===== src/rtl/fusion_wb_defs.sv =====
// Shared encodings and widths for the writeback stage and its load FIFO.
package fusion_wb_defs;

  localparam int REG_ADDR_W = 5;
  localparam int XLEN       = 32;

  localparam logic [1:0] WB_MODE_FULL = 2'b00;
  localparam logic [1:0] WB_MODE_UH   = 2'b01;
  localparam logic [1:0] WB_MODE_LH   = 2'b10;
  localparam logic [1:0] WB_MODE_NONE = 2'b11;

  localparam logic [1:0] LD_SZ_B = 2'b00;
  localparam logic [1:0] LD_SZ_H = 2'b01;
  localparam logic [1:0] LD_SZ_W = 2'b10;

  typedef struct packed {
    logic [REG_ADDR_W-1:0] rd;
    logic [XLEN-1:0]       val;
  } wb_entry_t;

endpackage


===== src/rtl/wb_load_fifo.sv =====
// Power-of-two depth synchronous FIFO holding extended load returns.
// Head entry is visible combinationally so the stage can pop and register it in one edge.
module wb_load_fifo #(
  parameter int DEPTH = 2,
  parameter int WIDTH = 37
) (
  input  logic                     clk_in,
  input  logic                     reset_in,
  input  logic                     push,
  input  logic [WIDTH-1:0]         push_data,
  input  logic                     pop,
  output logic [WIDTH-1:0]         head,
  output logic [$clog2(DEPTH):0]   count,
  output logic                     full,
  output logic                     empty
);

  localparam int AW = $clog2(DEPTH);

  logic [WIDTH-1:0] mem [DEPTH];
  logic [AW-1:0]    wr_ptr;
  logic [AW-1:0]    rd_ptr;

  // Pointers wrap for free because DEPTH is a power of two.
  always_ff @(posedge clk_in or negedge reset_in) begin
    if (!reset_in) begin
      wr_ptr <= '0;
      rd_ptr <= '0;
      count  <= '0;
    end else begin
      if (push) wr_ptr <= wr_ptr + 1'b1;
      if (pop)  rd_ptr <= rd_ptr + 1'b1;
      case ({push, pop})
        2'b10:   count <= count + 1'b1;
        2'b01:   count <= count - 1'b1;
        default: count <= count;
      endcase
    end
  end

  always_ff @(posedge clk_in) begin
    if (push) mem[wr_ptr] <= push_data;
  end

  assign head  = mem[rd_ptr];
  assign full  = (count == (AW+1)'(DEPTH));
  assign empty = (count == '0);

endmodule


===== src/rtl/writeback_stage.sv =====
// Final pipeline stage: arbitrates ALU results and extended loads onto the register file write port.
// Optional build macro FUSION_WB_FORWARD_EN adds a bypass copy of full-word writes.
module writeback_stage
  import fusion_wb_defs::*;
#(
  parameter int LD_FIFO_DEPTH = 2,
  parameter bit ZERO_REG_RO   = 1'b1
) (
  input  logic                  clk_in,
  input  logic                  reset_in,
  input  logic                  alu_valid_in,
  output logic                  alu_ready_out,
  input  logic [REG_ADDR_W-1:0] alu_rd_in,
  input  logic [XLEN-1:0]       alu_val_in,
  input  logic [1:0]            alu_mode_in,
  input  logic                  ld_valid_in,
  output logic                  ld_ready_out,
  input  logic [REG_ADDR_W-1:0] ld_rd_in,
  input  logic [XLEN-1:0]       ld_val_in,
  input  logic [1:0]            ld_size_in,
  input  logic                  ld_sign_in,
  output logic [XLEN-1:0]       rd_val_out,
  output logic [REG_ADDR_W-1:0] rd_out,
  output logic                  wb_out,
  output logic                  wb_uh_out,
  output logic                  wb_lh_out
`ifdef FUSION_WB_FORWARD_EN
  ,
  output logic                  fwd_valid_out,
  output logic [REG_ADDR_W-1:0] fwd_rd_out,
  output logic [XLEN-1:0]       fwd_val_out
`endif
);

  localparam int CW = $clog2(LD_FIFO_DEPTH) + 1;

  function automatic logic [XLEN-1:0] extend_load(input logic [XLEN-1:0] raw,
                                                   input logic [1:0] size,
                                                   input logic sgn);
    case (size)
      LD_SZ_B: extend_load = {{(XLEN-8){sgn & raw[7]}}, raw[7:0]};
      LD_SZ_H: extend_load = {{(XLEN-16){sgn & raw[15]}}, raw[15:0]};
      LD_SZ_W: extend_load = raw;
      default: extend_load = raw;
    endcase
  endfunction

  wb_entry_t      push_entry;
  wb_entry_t      head_entry;
  logic [CW-1:0]  ld_count;
  logic           fifo_full;
  logic           fifo_empty;
  logic           ld_push;
  logic           grant_alu;
  logic           grant_ld;
  logic           zero_alu;
  logic           zero_ld;

  assign push_entry = '{rd: ld_rd_in, val: extend_load(ld_val_in, ld_size_in, ld_sign_in)};

  assign ld_ready_out  = (ld_count < CW'(LD_FIFO_DEPTH));
  assign alu_ready_out = ~fifo_full;
  assign ld_push       = ld_valid_in & ld_ready_out;

  // A full FIFO takes priority so loads can never starve behind a busy ALU.
  assign grant_alu = ~fifo_full & alu_valid_in;
  assign grant_ld  = fifo_full | (~alu_valid_in & ~fifo_empty);

  assign zero_alu = ZERO_REG_RO && (alu_rd_in == '0);
  assign zero_ld  = ZERO_REG_RO && (head_entry.rd == '0);

  wb_load_fifo #(
    .DEPTH (LD_FIFO_DEPTH),
    .WIDTH ($bits(wb_entry_t))
  ) u_ld_fifo (
    .clk_in    (clk_in),
    .reset_in  (reset_in),
    .push      (ld_push),
    .push_data (push_entry),
    .pop       (grant_ld),
    .head      (head_entry),
    .count     (ld_count),
    .full      (fifo_full),
    .empty     (fifo_empty)
  );

  always_ff @(posedge clk_in or negedge reset_in) begin
    if (!reset_in) begin
      rd_out     <= '0;
      rd_val_out <= '0;
      wb_out     <= 1'b0;
      wb_uh_out  <= 1'b0;
      wb_lh_out  <= 1'b0;
    end else if (grant_alu) begin
      rd_out     <= alu_rd_in;
      rd_val_out <= alu_val_in;
      wb_out     <= (alu_mode_in != WB_MODE_NONE) && !zero_alu;
      wb_uh_out  <= (alu_mode_in == WB_MODE_UH) && !zero_alu;
      wb_lh_out  <= (alu_mode_in == WB_MODE_LH) && !zero_alu;
    end else if (grant_ld) begin
      rd_out     <= head_entry.rd;
      rd_val_out <= head_entry.val;
      wb_out     <= !zero_ld;
      wb_uh_out  <= 1'b0;
      wb_lh_out  <= 1'b0;
    end else begin
      // Idle: address/data hold, only the enables drop.
      wb_out     <= 1'b0;
      wb_uh_out  <= 1'b0;
      wb_lh_out  <= 1'b0;
    end
  end

`ifdef FUSION_WB_FORWARD_EN
  assign fwd_valid_out = wb_out & ~wb_uh_out & ~wb_lh_out;
  assign fwd_rd_out    = rd_out;
  assign fwd_val_out   = rd_val_out;
`endif

endmodule

===== config.mk =====
export PLATFORM = ihp-sg13g2
export DESIGN_NAME = writeback_stage
export DESIGN_NICKNAME = d
export VERILOG_FILES = /design/src/rtl/fusion_wb_defs.sv /design/src/rtl/wb_load_fifo.sv /design/src/rtl/writeback_stage.sv
export SDC_FILE = /design/constraint.sdc
export NUM_CORES = 1
export LEC_CHECK = 0
export BUFFER_PORTS_ARGS = -buffer_cell sg13g2_buf_4
export CAP_MARGIN = 0
export CELL_PAD_IN_SITES_DETAIL_PLACEMENT = 1
export CELL_PAD_IN_SITES_GLOBAL_PLACEMENT = 2
export CORE_UTILIZATION = 38
export CTS_CLUSTER_DIAMETER = 150
export CTS_CLUSTER_SIZE = 8
export DETAILED_ROUTE_END_ITERATION = 16
export PLACE_DENSITY_LB_ADDON = 0.1
export REMOVE_ABC_BUFFERS = 1
export SETUP_SLACK_MARGIN = 0.4
export SLEW_MARGIN = 20
export SYNTH_ARGS = -nofsm -noshare
export SYNTH_HDL_FRONTEND = slang
export SYNTH_SLANG_ARGS = --single-unit

===== constraint.sdc =====
create_clock -name clk_in -period 1.4 [get_ports clk_in]
set_clock_uncertainty 0.15 [all_clocks]
set_input_delay 0.07 -clock clk_in [delete_from_list [all_inputs] [get_ports clk_in]]
set_output_delay 0.07 -clock clk_in [all_outputs]
set_load 0.05 [all_outputs]

After elaboration in Yosys (flattened, before gate mapping)

Memories as Yosys holds them, arrays and structs flattened.
Cells that the tools add are included.

Word-level logic and storage cells: 53
Bits in latches: 0
Bits in registers: 44
Output and inout bits: 42
Memory bits (writable): 74
Bits of input ports: 83
Bits in read-only memories: 0
Memories: 1

Memory list:

| name          | depth | bits a word | read ports | clocked after memory_dff | wr ports | line               | source |
|---|---|---|---|---|---|---|---|
| u_ld_fifo.mem | 2     | 37          | 1          | 0                        | 1        | wb_load_fifo.sv:20 | `logic [WIDTH-1:0] mem [DEPTH];` |

Mux-type cells: 12
Bitwise gates (word level): 9
Add/subtract/negate cells: 4
Shift operators: 0
$mul: 0
Reduce and logical (&&, ||, !) cells: 11
Divide/modulo/power cells: 0
$lt $le $gt $ge: 1
Equal/unequal tests: 7

Operator list:

| operator                                                              | number |
|---|---|
| 32-bit two-way mux                                                    | 2 |
| 32-bit case mux with 2 select lines                                   | 1 |
| 5-bit zero test                                                       | 2 |
| 5-bit two-way mux                                                     | 2 |
| 2-bit by 1-bit equality test with 1-bit output, second input constant | 3 |
| 2-bit equality test, second input constant                            | 3 |
| 1-bit two-way mux                                                     | 6 |
| 1-bit bitwise AND                                                     | 5 |
| 2-bit zero test                                                       | 2 |
| 2-bit case mux with 2 select lines                                    | 1 |
| 2-bit nonzero test                                                    | 2 |
| 1-bit logical AND                                                     | 3 |
| 1-bit inverter                                                        | 3 |
| 1-bit adder, second input constant                                    | 2 |
| 2-bit by 1-bit adder with 2-bit output, second input constant         | 1 |
| 1-bit zero test                                                       | 2 |
| 2-bit less-than comparator, second input constant                     | 1 |
| 2-bit inequality test, second input constant                          | 1 |
| 2-bit by 1-bit subtractor with 2-bit output, second input constant    | 1 |
| 1-bit OR                                                              | 1 |

Depth between registers and ports, before layout

Gate-level depths: netlist of the first run.

Word-level depth: 6
Mapped depth: 7
Mapped depth without buffers: 4

Modules after synthesis

A second synthesis of the first run with hierarchy kept.

Cells, all modules: 445
Area, all modules: 10219.5 µm²

By module, submodules not included:

| module          | instances | area each (µm²) | cells an instance |
|---|---|---|---|
| wb_load_fifo    | 1         | 6299.6          | 214 |
| writeback_stage | 1         | 3919.9          | 231 |

Worst setup path before layout of the first run

Ideal clock, no wire load.

Path type: register to register
Start: reg u_ld_fifo.count[1]
End: reg rd_val_out[0]
Arrival time: 0.775 ns
Clock period less this slack: 1.076 ns
Stages on the path, launching flop included: 8
Slack: 0.324 ns
Cell sequence: dfrbpq_1 > buf_8 > nor2b_1 > buf_4 > inv_4 > buf_2 > nor2_1 > a221oi_1

Elaborated cells between the ends (all ways): 9
Those cells by class: 1 x eq/ne; 1 x mux; 5 x bitwise; 2 x reduce/logical

RTL lines:

| item                                                     | line                   | source |
|---|---|---|
| start, declared                                          | wb_load_fifo.sv:13     | `output logic [$clog2(DEPTH):0] count,` |
| start signal, assigned                                   | wb_load_fifo.sv:34     | `2'b10: count <= count + 1'b1;` |
| start signal, assigned                                   | wb_load_fifo.sv:35     | `2'b01: count <= count - 1'b1;` |
| start signal, assigned                                   | wb_load_fifo.sv:36     | `default: count <= count;` |
| 2-bit equality test *                                    | wb_load_fifo.sv:46     | `assign full = (count == (AW+1)'(DEPTH));` |
| 1-bit inverter *                                         | -                      |  |
| named net alu_ready_out                                  | writeback_stage.sv:12  | `output logic alu_ready_out,` |
| 1-bit bitwise AND *                                      | writeback_stage.sv:66  | `assign grant_alu = ~fifo_full & alu_valid_in;` |
| 32-bit two-way mux or 2-bit nonzero test (tied branches) | -                      |  |
| end signal, assigned                                     | writeback_stage.sv:96  | `rd_val_out <= alu_val_in;` |
| end signal, assigned                                     | writeback_stage.sv:102 | `rd_val_out <= head_entry.val;` |
| end, declared                                            | writeback_stage.sv:22  | `output logic [XLEN-1:0] rd_val_out,` |

The timed path passes the listed nets; every way through them passes the cells marked *.
A chain may end at the register's enable or synchronous reset.

Worst setup path in the final report of the first run

Start: reg u_ld_fifo.count[1]
End: reg u_ld_fifo.wr_ptr

Longest elaborated chain between the ends: 2

Ends and longest elaborated chain:

| item                       | line                  | source |
|---|---|---|
| 2-bit less-than comparator | writeback_stage.sv:61 | `assign ld_ready_out = (ld_count < CW'(LD_FIFO_DEPTH));` |
| 1-bit bitwise AND          | writeback_stage.sv:63 | `assign ld_push = ld_valid_in & ld_ready_out;` |
| end signal, assigned       | wb_load_fifo.sv:31    | `if (push) wr_ptr <= wr_ptr + 1'b1;` |
| end, declared              | wb_load_fifo.sv:21    | `logic [AW-1:0] wr_ptr;` |

Every way passes these cells.

==> results of run 1 <==
-- registers in the layout (all words and copies together), names as in the netlist --
signal	cells
u_ld_fifo.count	2
wb_out	1
rd_out	5
u_ld_fifo.wr_ptr	1
u_ld_fifo.mem	74
wb_uh_out	1
wb_lh_out	1
u_ld_fifo.rd_ptr	1
rd_val_out	32
-- layout by cell type, fill, tap and decap left out, drive strengths merged --
cell           n
nand3          4
dlygate4sd3   79
a22oi          1
dlygate4sd1    1
mux2          63
inv           19
tiehi         74
buf          333
nor4           2
a21oi         58
and2           1
o21ai         30
nor2         124
or2           66
dfrbpq       118
dlygate4sd2    2
a221oi        36
nor2b          3
nand2         26
nor3          34
nand2b        13
xnor2          2
-- cell families (layout without fill, tap and decap cells) --
family | Yosys count | after routing | share of synthesized area (%)
buffers and inverters | 59 | 434 | 6.797
DFF | 118 | 118 | 50.95
other | 1 | 74 | 0.06397
and+or+nand+nor | 273 | 273 | 19.59
muxes | 63 | 63 | 10.08
AOI/OAI and AO/OA | 125 | 125 | 12.27
xor gates and xnor gates | 2 | 2 | 0.2559
-- worst register-to-register path, delay by kind of cell (launching register included) --
family	cells	stage delay (ns)
xor gates and xnor gates	1	0.09
DFF	1	0.18
buffers and inverters	8	0.60
and+or+nand+nor	1	0.11
-- path summary, 6_finish.rpt --
check | endpoint | start | slack (ns) | cells past startpoint
hold reg to reg | u_ld_fifo.mem[1][14] | u_ld_fifo.mem[1][14] | 0.13 | 2
setup reg to reg | u_ld_fifo.wr_ptr | u_ld_fifo.count[1] | 0.14 | 10
hold / removal | u_ld_fifo.mem[0][10] | ld_sign_in | -0.06 | 5
setup / recovery | u_ld_fifo.wr_ptr | u_ld_fifo.count[1] | 0.14 | 10
min in group asynchronous | rd_val_out[1] | reset_in | 0.14 | 2
max in group asynchronous | rd_val_out[14] | reset_in | 0.48 | 4
-- per-stage QoR --
stage / hold WS (ns) / TNS, ns
2_1_floorplan: -0.02186 / -61.33
6_report: -0.06420 / 0
5_1_grt: -0.05646 / 0
3_3_place_gp: 0.06119 / 0
3_5_place_dp: 0.06463 / 0
4_1_cts: -0.1168 / 0
-- power breakdown --
group	internal, µW	total [µW]	switching [µW]
Clock	3400	4810	1400
Sequential	6720	7390	664
Combinational	3740	6860	3120
-- metal layers --
metal	global-route usage (%)	up-vias	part of all wire, %
Metal3	14.52	106	41
Metal4	0	2	2.4
Metal1	-	3138	-
Metal5	0	-	0.022
Metal2	24.66	2863	56
-- final cells by class --
class,count,area (µm²)
clock buffer,49,1504
clock inverter,10,54.43
fill,1744,10370
inverter,9,65.32
multi-input combinational,463,5073
sequential,118,5786
tie,74,537.1
timing repair buffer,366,5917
-- what timing repair did --
item / 4_1_cts / 5_1_grt
setup endpoints to repair: 117 / 120
gates cloned: 0 / 0
hold endpoints to repair: 129 / 25
pin swaps: 9 / 20
setup buffers: 48 / 19
resized for setup: 117 / 105
hold buffers: 82 / 1
==> flow_metrics.py, run 1 <==
metrics = {
    "floorplanning": {
        "die-area_um2": 43180,
        "num_rows": 45,
        "nWellTaps": 0,
        "die_w_um": 207.8,
        "core_um2": 29310,
        "ioPinCount": 125,
        "start_util_pct": 38.71,
        "die_h_um": 207.8,
    },
    "routing": {
        "drc": 0,
        "vias": 6109,
        "routedLengthmetal2_um": 17740,
        "first_pass_iters": 4,
        "metal4_length_um": 766,
        "vias_per_cell": 5.610,
        "wirelength_um": 31490,
        "avgRoutedWirePerCell_um": 28.92,
        "drt_first_iter_violations": 330,
        "metal3_length_um": 12980,
        "ant_nets": 0,
    },
    "synthesis": {
        "ys_ff_latch": 118,
        "synthTopCellsByCount": "122 x nor2_1, 118 x dfrbpq_1, 65 x or2_1, 63 x mux2_1, 47 x a21oi_1",
        "yosysWarnings": 1,
        "synth_top_area_share_pct": 50.95,
        "synth_cells": 641,
        "synth_area_leaders": "dfrbpq_1 51%, mux2_1 10%, nor2_1 7.8%",
        "yosysMostFrequentCell": "nor2_1",
        "yosys_most_used_dff": "dfrbpq_1",
        "ys_seq_area_share_pct": 50.95,
        "synth_cell_types": 28,
        "yosysTopAreaCell": "dfrbpq_1",
        "synthesis.area_um2": 11350,
        "syn_area_per_cell_um2": 17.70,
    },
    "power_and_ir_drop": {
        "p_leak_uw": 0.7458,
        "p_total_uw": 19050,
        "ir_drop_v": 0.01065,
        "power_density_nw_per_um2": 1006,
    },
    "cells_and_area": {
        "nets": 1164,
        "drive_gt1_share_pct": 31.22,
        "antenna_cells": 0,
        "design_area_um2": 18940,
        "final_util_pct": 64.61,
        "syn_to_final_growth_pct": 66.91,
        "fin_cells": 1089,
    },
    "clock_network": {
        "root_buffer": "buf_8",
        "clk_pin_slew_ns": 0.02,
        "clock_latency_ns": 0.37,
        "cts_buffer_depth": 3,
        "numCtsBuffers": 49,
        "clock_sinks": 118,
        "cts_tree": "done",
        "htreeDepth": 5,
    },
    "place": {
        "hpwl_um": 20870,
        "place_inst": 881,
        "pre_cts_slack_ns": 0.1042,
        "dpl-instance-area_um2": 13840,
        "place_congestion": 0.5105,
        "numPortBuffers": 124,
    },
    "global_route": {
        "grt_max_degree": 17,
        "grt_pass1_vias": 6531,
        "antenna_found_initial": 0,
        "grt.total_usage_pct": 9.535,
        "grt_pass1_wl_um": 46730,
        "grt_overflow": 0,
    },
    "sta": {
        "drv_fanout": 1,
        "max-slew-margin-rel_pct": 88.46,
        "fin_crit_sh_pct": 89.81,
        "fin_crit_ns": 1.257,
        "setup_viol": 0,
        "worst_pin_slew_ns": 0.2893,
        "setup_ws_ns": 0.1427,
        "final_max_slew_viol_count": 0,
        "fin_worst_hold_slack_ns": -0.06420,
        "hold_violations": 32,
        "grt_setup_unrepaired": "yes",
        "fmax_mhz": 795.4,
    },
    "worst_setup_path": {
        "worst_path_max_delay_cell": "dfrbpq_2",
        "worstPathMaxFanout": 3,
        "max_stage_delay_ns": 0.18,
        "critPathKind": "flip-flop to flip-flop",
        "cpLargestDelayFamily": "buffers and inverters",
        "critPathRequiredTime_ns": 1.50,
        "critPathCaptureType": "flip-flop",
        "start_kind": "flip-flop",
        "critPathArrivalTime_ns": 1.36,
        "critPathBufInv": 8,
        "crit_chain": "buf_2 > buf_8 > nand2b_2 > buf_1 > buf_1 > buf_1 > buf_1 > buf_1 > buf_2 > xnor2_1",
        "cpMostUsedCell": "buf_1",
    },
    "outcome": {
        "violations": "negative hold slack, max-fanout violations",
        "status": "finished with violations",
    },
    "flow_run": {
        "maxCapViolations": 0,
    },
    "worst_hold_path": {
        "hold_class": "primary input to flip-flop",
    },
}
Note: power is estimated with default switching activity, not from simulation.
==> inputs of run 2 (changes only) <==
--- a/config.mk
+++ b/config.mk
@@ -13,6 +13,7 @@
 export CTS_CLUSTER_DIAMETER = 150
 export CTS_CLUSTER_SIZE = 8
 export DETAILED_ROUTE_END_ITERATION = 16
+export GPL_TIMING_DRIVEN = 0
 export PLACE_DENSITY_LB_ADDON = 0.1
 export REMOVE_ABC_BUFFERS = 1
 export SETUP_SLACK_MARGIN = 0.4
==> constraint.sdc (replaced) <==
create_clock -name clk_in -period 1.2 [get_ports clk_in]
set_clock_uncertainty 0.15 [all_clocks]
set_input_delay 0.06 -clock clk_in [delete_from_list [all_inputs] [get_ports clk_in]]
set_output_delay 0.06 -clock clk_in [all_outputs]
set_load 0.05 [all_outputs]
==> run 2 against run 1 <==
The flow finishes with violations (negative hold slack, max-fanout violations, negative setup slack). Highest routed layer is now Metal4. Global-route usage rose by 2.4 points. Via count up 11%. Largest cell class unchanged. First-iteration DRC count grew 69%. Sequential share of layout area shrank 2.4 points. Worst setup slack got worse by 0.25 ns. Final cell count grew 2.5%. Sequential cell count unchanged. Hold slack got worse by 0.15 ns. Count of clock-buffer cells in the layout did not move. Non-clock buffer count up 27. Largest power group is now combinational cells. Final area is 9.9% higher. Register-to-register slack worse by 0.25 ns.
==> flow_metrics.py, run 2 (same netlist as run 1, synthesis figures left out) <==
metrics = {
    "floorplanning": {
        "ioPinCount": 125,
        "die-area_um2": 43180,
        "die_h_um": 207.8,
        "nWellTaps": 0,
        "core_um2": 29310,
        "start_util_pct": 38.71,
        "die_w_um": 207.8,
        "num_rows": 45,
    },
    "power_and_ir_drop": {
        "pwr-share-comb_pct": 41.4,
        "switching_share_pct": 28.75,
        "p_leak_uw": 0.6779,
        "ir_drop_v": 0.01895,
        "internal_power_uw": 17800,
        "p_sw_uw": 7181,
        "seq_power_share_pct": 35.5,
        "p_total_uw": 24980,
        "power_density_nw_per_um2": 1200,
        "pwr-share-clk_pct": 23.0,
    },
    "worst_setup_path": {
        "critPathKind": "flip-flop to flip-flop",
        "worstPathMaxFanout": 8,
        "r2r-end": "wb_out",
        "worst_path_max_delay_cell": "mux2_1",
        "critPathRequiredTime_ns": 1.29,
        "critPathCaptureType": "flip-flop",
        "r2r-start": "u_ld_fifo.rd_ptr",
        "max_stage_delay_ns": 0.22,
        "ff2ff_path_depth": 6,
        "worstSetupStartpoint": "u_ld_fifo.rd_ptr",
        "regToRegSetupSlack_ns": -0.11,
        "start_kind": "flip-flop",
        "crit_end": "wb_out",
        "critPathArrivalTime_ns": 1.40,
        "crit_chain": "buf_8 > buf_16 > mux2_1 > nor4_2 > or2_1 > nand3_1",
    },
    "place": {
        "place_congestion": 0.5124,
        "numPortBuffers": 124,
        "hpwl_um": 22280,
        "pre_cts_slack_ns": -0.8366,
    },
    "routing": {
        "metal4_length_um": 1822,
        "vias": 6776,
        "wirelength_um": 41760,
        "first_pass_iters": 4,
        "vias_per_cell": 6.072,
        "drc": 0,
        "metal3_length_um": 15800,
        "avgRoutedWirePerCell_um": 37.42,
        "drt_first_iter_violations": 559,
        "routedLengthmetal2_um": 24140,
        "ant_nets": 0,
    },
    "sta": {
        "max-slew-margin-rel_pct": 88.02,
        "fmax_mhz": 762.4,
        "final_max_slew_viol_count": 0,
        "hold_violations": 24,
        "worst_pin_slew_ns": 0.3005,
        "fin_crit_ns": 1.312,
        "setup_viol": 50,
        "drv_fanout": 1,
        "grt_setup_unrepaired": "yes",
        "fin_crit_sh_pct": 109.3,
        "setup_ws_ns": -0.1116,
        "fin_worst_hold_slack_ns": -0.2134,
    },
    "global_route": {
        "grt_overflow": 0,
        "grt_max_degree": 17,
        "antenna_found_initial": 0,
        "grt.total_usage_pct": 11.91,
        "grt_pass1_wl_um": 56140,
        "grt_pass1_vias": 6920,
    },
    "clock_network": {
        "cts_tree": "done",
        "cts_buffer_depth": 3,
        "clock_latency_ns": 0.39,
        "clk_pin_slew_ns": 0.03,
        "clock_sinks": 118,
        "htreeDepth": 5,
        "numCtsBuffers": 49,
        "root_buffer": "buf_8",
    },
    "outcome": {
        "status": "finished with violations",
        "violations": "negative hold slack, max-fanout violations, negative setup slack",
    },
    "flow_run": {
        "maxCapViolations": 0,
    },
    "cells_and_area": {
        "layout_common_cells": "103 x buf_8, 87 x buf_4, 80 x dlygate4sd3_1",
        "largest_reg_flops": 74,
        "largest_registers": "u_ld_fifo.mem: 74 flops, rd_val_out: 32 flops, rd_out: 5 flops",
        "syn_to_final_growth_pct": 83.46,
        "nets": 1191,
        "nFillCells": 1618,
        "antenna_cells": 0,
        "drive_gt1_share_pct": 40.77,
        "top_register": "u_ld_fifo.mem",
        "final_common_cell": "buf_8",
    },
    "worst_hold_path": {
        "hold_class": "primary input to flip-flop",
    },
}
==> run 2: worst min path at each step <==
stage,start,end,slack (ns),depth (start not counted)
2_1_floorplan,alu_mode_in[1],wb_uh_out,-0.03,1
3_3_place_gp,alu_mode_in[1],wb_uh_out,0.05,2
3_5_place_dp,alu_mode_in[0],wb_lh_out,0.06,2
4_1_cts,ld_size_in[1],u_ld_fifo.mem[1][23],-0.22,3
5_1_grt,ld_size_in[1],u_ld_fifo.mem[0][23],-0.25,3
6_report,ld_size_in[1],u_ld_fifo.mem[0][23],-0.21,3
==> run 2: power by group through the flow <==
stage               Clock [µW]  Combinational, µW  Sequential, µW
finish                    5760              10300            8880
global route              6010              10800            9010
CTS                       5620               9250            8720
detailed placement           0               5600            8480
global placement             0               5130            8750
floorplan                    0               2570            9460
==> run 2: critical path: cells and delay by family, from the launching register on <==
family,cells,cell delay (ns)
muxes,1,0.22
DFF,1,0.21
and+or+nand+nor,3,0.38
buffers and inverters,2,0.20
==> run 2: metal layers <==
metal   share of wire (%)  track usage [%]  up-vias
Metal5                  0                0        -
Metal4                4.4           0.5138        0
Metal3                 38            16.59      210
Metal1                  -                -     3198
Metal2                 58            32.24     3368
==> run 2: area by class of cell <==
| class | instances | area [µm²] | area share (%) |
|---|---|---|---|
| tie | 74 | 537.1 | 2.580 |
| multi-input combinational | 463 | 5300 | 25.46 |
| clock inverter | 10 | 54.43 | 0.2615 |
| sequential | 118 | 5859 | 28.15 |
| timing repair buffer | 393 | 7488 | 35.97 |
| clock buffer | 49 | 1504 | 7.226 |
| inverter | 9 | 72.58 | 0.3487 |
==> run 2: repair_timing <==
action                     4_1_cts  5_1_grt
pin swaps                       56       33
hold buffers                    78        2
setup endpoints to repair      172      172
cloned                           0        0
hold endpoints to repair       118       27
setup buffers                   85       27
gates resized for setup        419       68
==> run 2: stage by stage <==
step                      instance area, µm²  hold slack, ns  std cells   TNS, ns  util (%)
after global placement                 12960         0.05123        788   -185.18     44.23
after detailed placement               13520         0.05845        865    -50.40     46.13
after floorplan                        11160        -0.03186        664    -84.81         -
after global routing                   20810         -0.2543       1116    -3.435     71.01
final                                  20810         -0.2134       1116    -1.450     71.01
after CTS                              20090         -0.2197       1087  -0.03027     68.54
==> inputs of run 3 (changes only) <==
--- a/config.mk
+++ b/config.mk
@@ -10,6 +10,7 @@
 export CELL_PAD_IN_SITES_DETAIL_PLACEMENT = 1
 export CELL_PAD_IN_SITES_GLOBAL_PLACEMENT = 2
 export CORE_UTILIZATION = 38
+export CTS_BUF_LIST = sg13g2_buf_4 sg13g2_buf_8
 export CTS_CLUSTER_DIAMETER = 150
 export CTS_CLUSTER_SIZE = 8
 export DETAILED_ROUTE_END_ITERATION = 16
==> constraint.sdc (replaced) <==
create_clock -name clk_in -period 1.2 [get_ports clk_in]
set_clock_uncertainty 0.15 [all_clocks]
set_input_delay 0.24 -clock clk_in [delete_from_list [all_inputs] [get_ports clk_in]]
set_output_delay 0.24 -clock clk_in [all_outputs]
set_load 0.05 [all_outputs]
==> run 3 against run 2 <==
The run ends with max-fanout violations, negative setup slack unresolved. Total power fell by 9.9%. Worst setup slack got worse by 0.076 ns. Wire length shrank 15%. Sequential share of layout area rose by 3.0 points. Non-clock buffer count shrank 76. Final cell count shrank 6.8%. Largest cell class unchanged. Highest routed layer unchanged.
==> flow_metrics.py, run 3 (same netlist as run 1, synthesis figures left out) <==
metrics = {
    "sta": {
        "worst_pin_slew_ns": 0.3011,
        "fin_crit_ns": 1.388,
        "grt_setup_unrepaired": "yes",
        "fin_worst_hold_slack_ns": 0.01579,
        "max-slew-margin-rel_pct": 87.99,
        "setup_ws_ns": -0.1879,
        "hold_violations": 0,
        "final_max_slew_viol_count": 0,
        "drv_fanout": 1,
        "setup_viol": 86,
        "fin_crit_sh_pct": 115.7,
        "fmax_mhz": 720.5,
    },
    "clock_network": {
        "clock_sinks": 118,
        "htreeDepth": 5,
        "numCtsBuffers": 49,
        "clock_latency_ns": 0.31,
        "clk_pin_slew_ns": 0.03,
        "root_buffer": "buf_8",
        "cts_tree": "done",
        "cts_buffer_depth": 3,
    },
    "global_route": {
        "grt_overflow": 0,
        "antenna_found_initial": 0,
        "grt_pass1_wl_um": 50160,
        "grt_max_degree": 17,
        "grt_pass1_vias": 6457,
        "grt.total_usage_pct": 10.51,
    },
    "worst_setup_path": {
        "critPathKind": "flip-flop to flip-flop",
        "start_kind": "flip-flop",
        "cpMostUsedCell": "buf_16",
        "regToRegSetupSlack_ns": -0.19,
        "ff2ff_path_depth": 11,
        "max_stage_delay_ns": 0.20,
        "critPathCaptureType": "flip-flop",
        "r2r-end": "wb_uh_out",
        "worstPathMaxFanout": 5,
        "worst_path_max_delay_cell": "dfrbpq_2",
        "critPathArrivalTime_ns": 1.40,
        "critPathRequiredTime_ns": 1.21,
        "crit_chain": "buf_8 > buf_16 > nor2b_2 > inv_4 > buf_16 > buf_1 > buf_8 > buf_16 > buf_16 > nand3_1 > nor3_1",
        "r2r-start": "u_ld_fifo.count[0]",
    },
    "cells_and_area": {
        "seqCellArea_um2": 5855,
        "fin_cells": 1040,
        "drive_gt1_share_pct": 41.73,
        "design_area_um2": 18800,
        "multi_input_area_um2": 5187,
        "antenna_cells": 0,
        "largest_reg_flops": 74,
        "final_common_cell": "buf_8",
        "syn_to_final_growth_pct": 65.74,
        "nets": 1115,
        "final_util_pct": 64.15,
        "top_register": "u_ld_fifo.mem",
        "largest_registers": "u_ld_fifo.mem: 74 flops, rd_val_out: 32 flops, rd_out: 5 flops",
        "layout_common_cells": "127 x buf_8, 97 x buf_4, 77 x dfrbpq_1",
        "nFillCells": 1725,
    },
    "outcome": {
        "violations": "max-fanout violations, negative setup slack",
        "status": "finished with violations",
    },
    "routing": {
        "drc": 0,
        "vias_per_cell": 5.923,
        "vias": 6160,
        "drt_first_iter_violations": 328,
        "avgRoutedWirePerCell_um": 34.22,
        "ant_nets": 0,
        "first_pass_iters": 4,
        "wirelength_um": 35590,
    },
    "floorplanning": {
        "nWellTaps": 0,
        "die-area_um2": 43180,
        "num_rows": 45,
        "die_w_um": 207.8,
        "die_h_um": 207.8,
        "core_um2": 29310,
        "ioPinCount": 125,
        "start_util_pct": 38.71,
    },
    "place": {
        "place_inst": 865,
        "numPortBuffers": 124,
        "dpl-instance-area_um2": 13520,
        "hpwl_um": 22280,
        "pre_cts_slack_ns": -1.017,
        "place_congestion": 0.5124,
    },
    "worst_hold_path": {
        "hold_class": "primary input to flip-flop",
        "worstHoldStart": "ld_val_in[30]",
        "worstHoldPathCells": 3,
        "hold_end": "u_ld_fifo.mem[0][30]",
    },
    "power_and_ir_drop": {
        "power_density_nw_per_um2": 1197,
        "p_leak_uw": 0.7682,
        "ir_drop_v": 0.01259,
    },
    "flow_run": {
        "maxCapViolations": 0,
    },
}
-- run 3: cell types whose count changed in the layout (fill, tap and decap cells not counted), moves of 3 or more --
cell | previous run | this run
buf_1 | 79 | 69
dlygate4sd3_1 | 80 | 17
nor2_1 | 75 | 72
nor3_2 | 16 | 1
buf_2 | 22 | 17
nor2_2 | 49 | 52
buf_16 | 71 | 39
nor3_1 | 18 | 33
buf_4 | 87 | 97
buf_8 | 103 | 127
-- run 3: metrics by stage --
stage	setup TNS [ns]	power [µW]
2_1_floorplan	-86.69	12040
4_1_cts	-0.8768	21480
6_report	-5.179	22510
3_5_place_dp	-64.88	14080
5_1_grt	-8.644	23360
3_3_place_gp	-190.03	13880
-- run 3: where the power goes --
part	switching (µW)	internal [µW]
registers	845	7960
clock network	1510	3010
logic	4060	5120
-- run 3: worst max-delay path by stage --
| stage | start | end | cells after the start |
|---|---|---|---|
| 5_1_grt | u_ld_fifo.count[0] | wb_uh_out | 11 |
| 6_report | u_ld_fifo.count[0] | wb_uh_out | 11 |
| 2_1_floorplan | u_ld_fifo.count[1] | u_ld_fifo.mem[0][0] | 3 |
| 3_5_place_dp | alu_valid_in | rd_val_out[6] | 10 |
| 4_1_cts | u_ld_fifo.count[0] | alu_ready_out | 6 |
| 3_3_place_gp | ld_valid_in | u_ld_fifo.mem[0][7] | 4 |
-- run 3: routing by layer --
| layer | up-vias | GRT usage, % | wire (µm) |
|---|---|---|---|
| Metal5 | - | 0 | 0 |
| Metal4 | 0 | 0.08221 | 814 |
| Metal3 | 124 | 15.51 | 14500 |
| Metal2 | 2999 | 27.74 | 20280 |
| Metal1 | 3037 | - | - |
-- run 3: final cells by class --
| class | instances | area share [%] |
|---|---|---|
| clock buffer | 49 | 6.146 |
| clock inverter | 10 | 0.2895 |
| inverter | 9 | 0.3474 |
| multi-input combinational | 463 | 27.59 |
| sequential | 118 | 31.14 |
| tie | 74 | 2.856 |
| timing repair buffer | 317 | 31.64 |
-- run 3: worst max-delay path: cells and delay by family (launching register included) --
kind | cells | cell delay (ns)
buf+inv | 8 | 0.58
flops | 1 | 0.20
simple gates | 3 | 0.31
-- run 3: what timing repair did --
item	CTS	global route
resized for setup	366	89
hold buffers	17	0
setup endpoints to repair	201	164
endpoints found under the hold margin	34	0
pin swaps	8	32
setup buffers	72	27
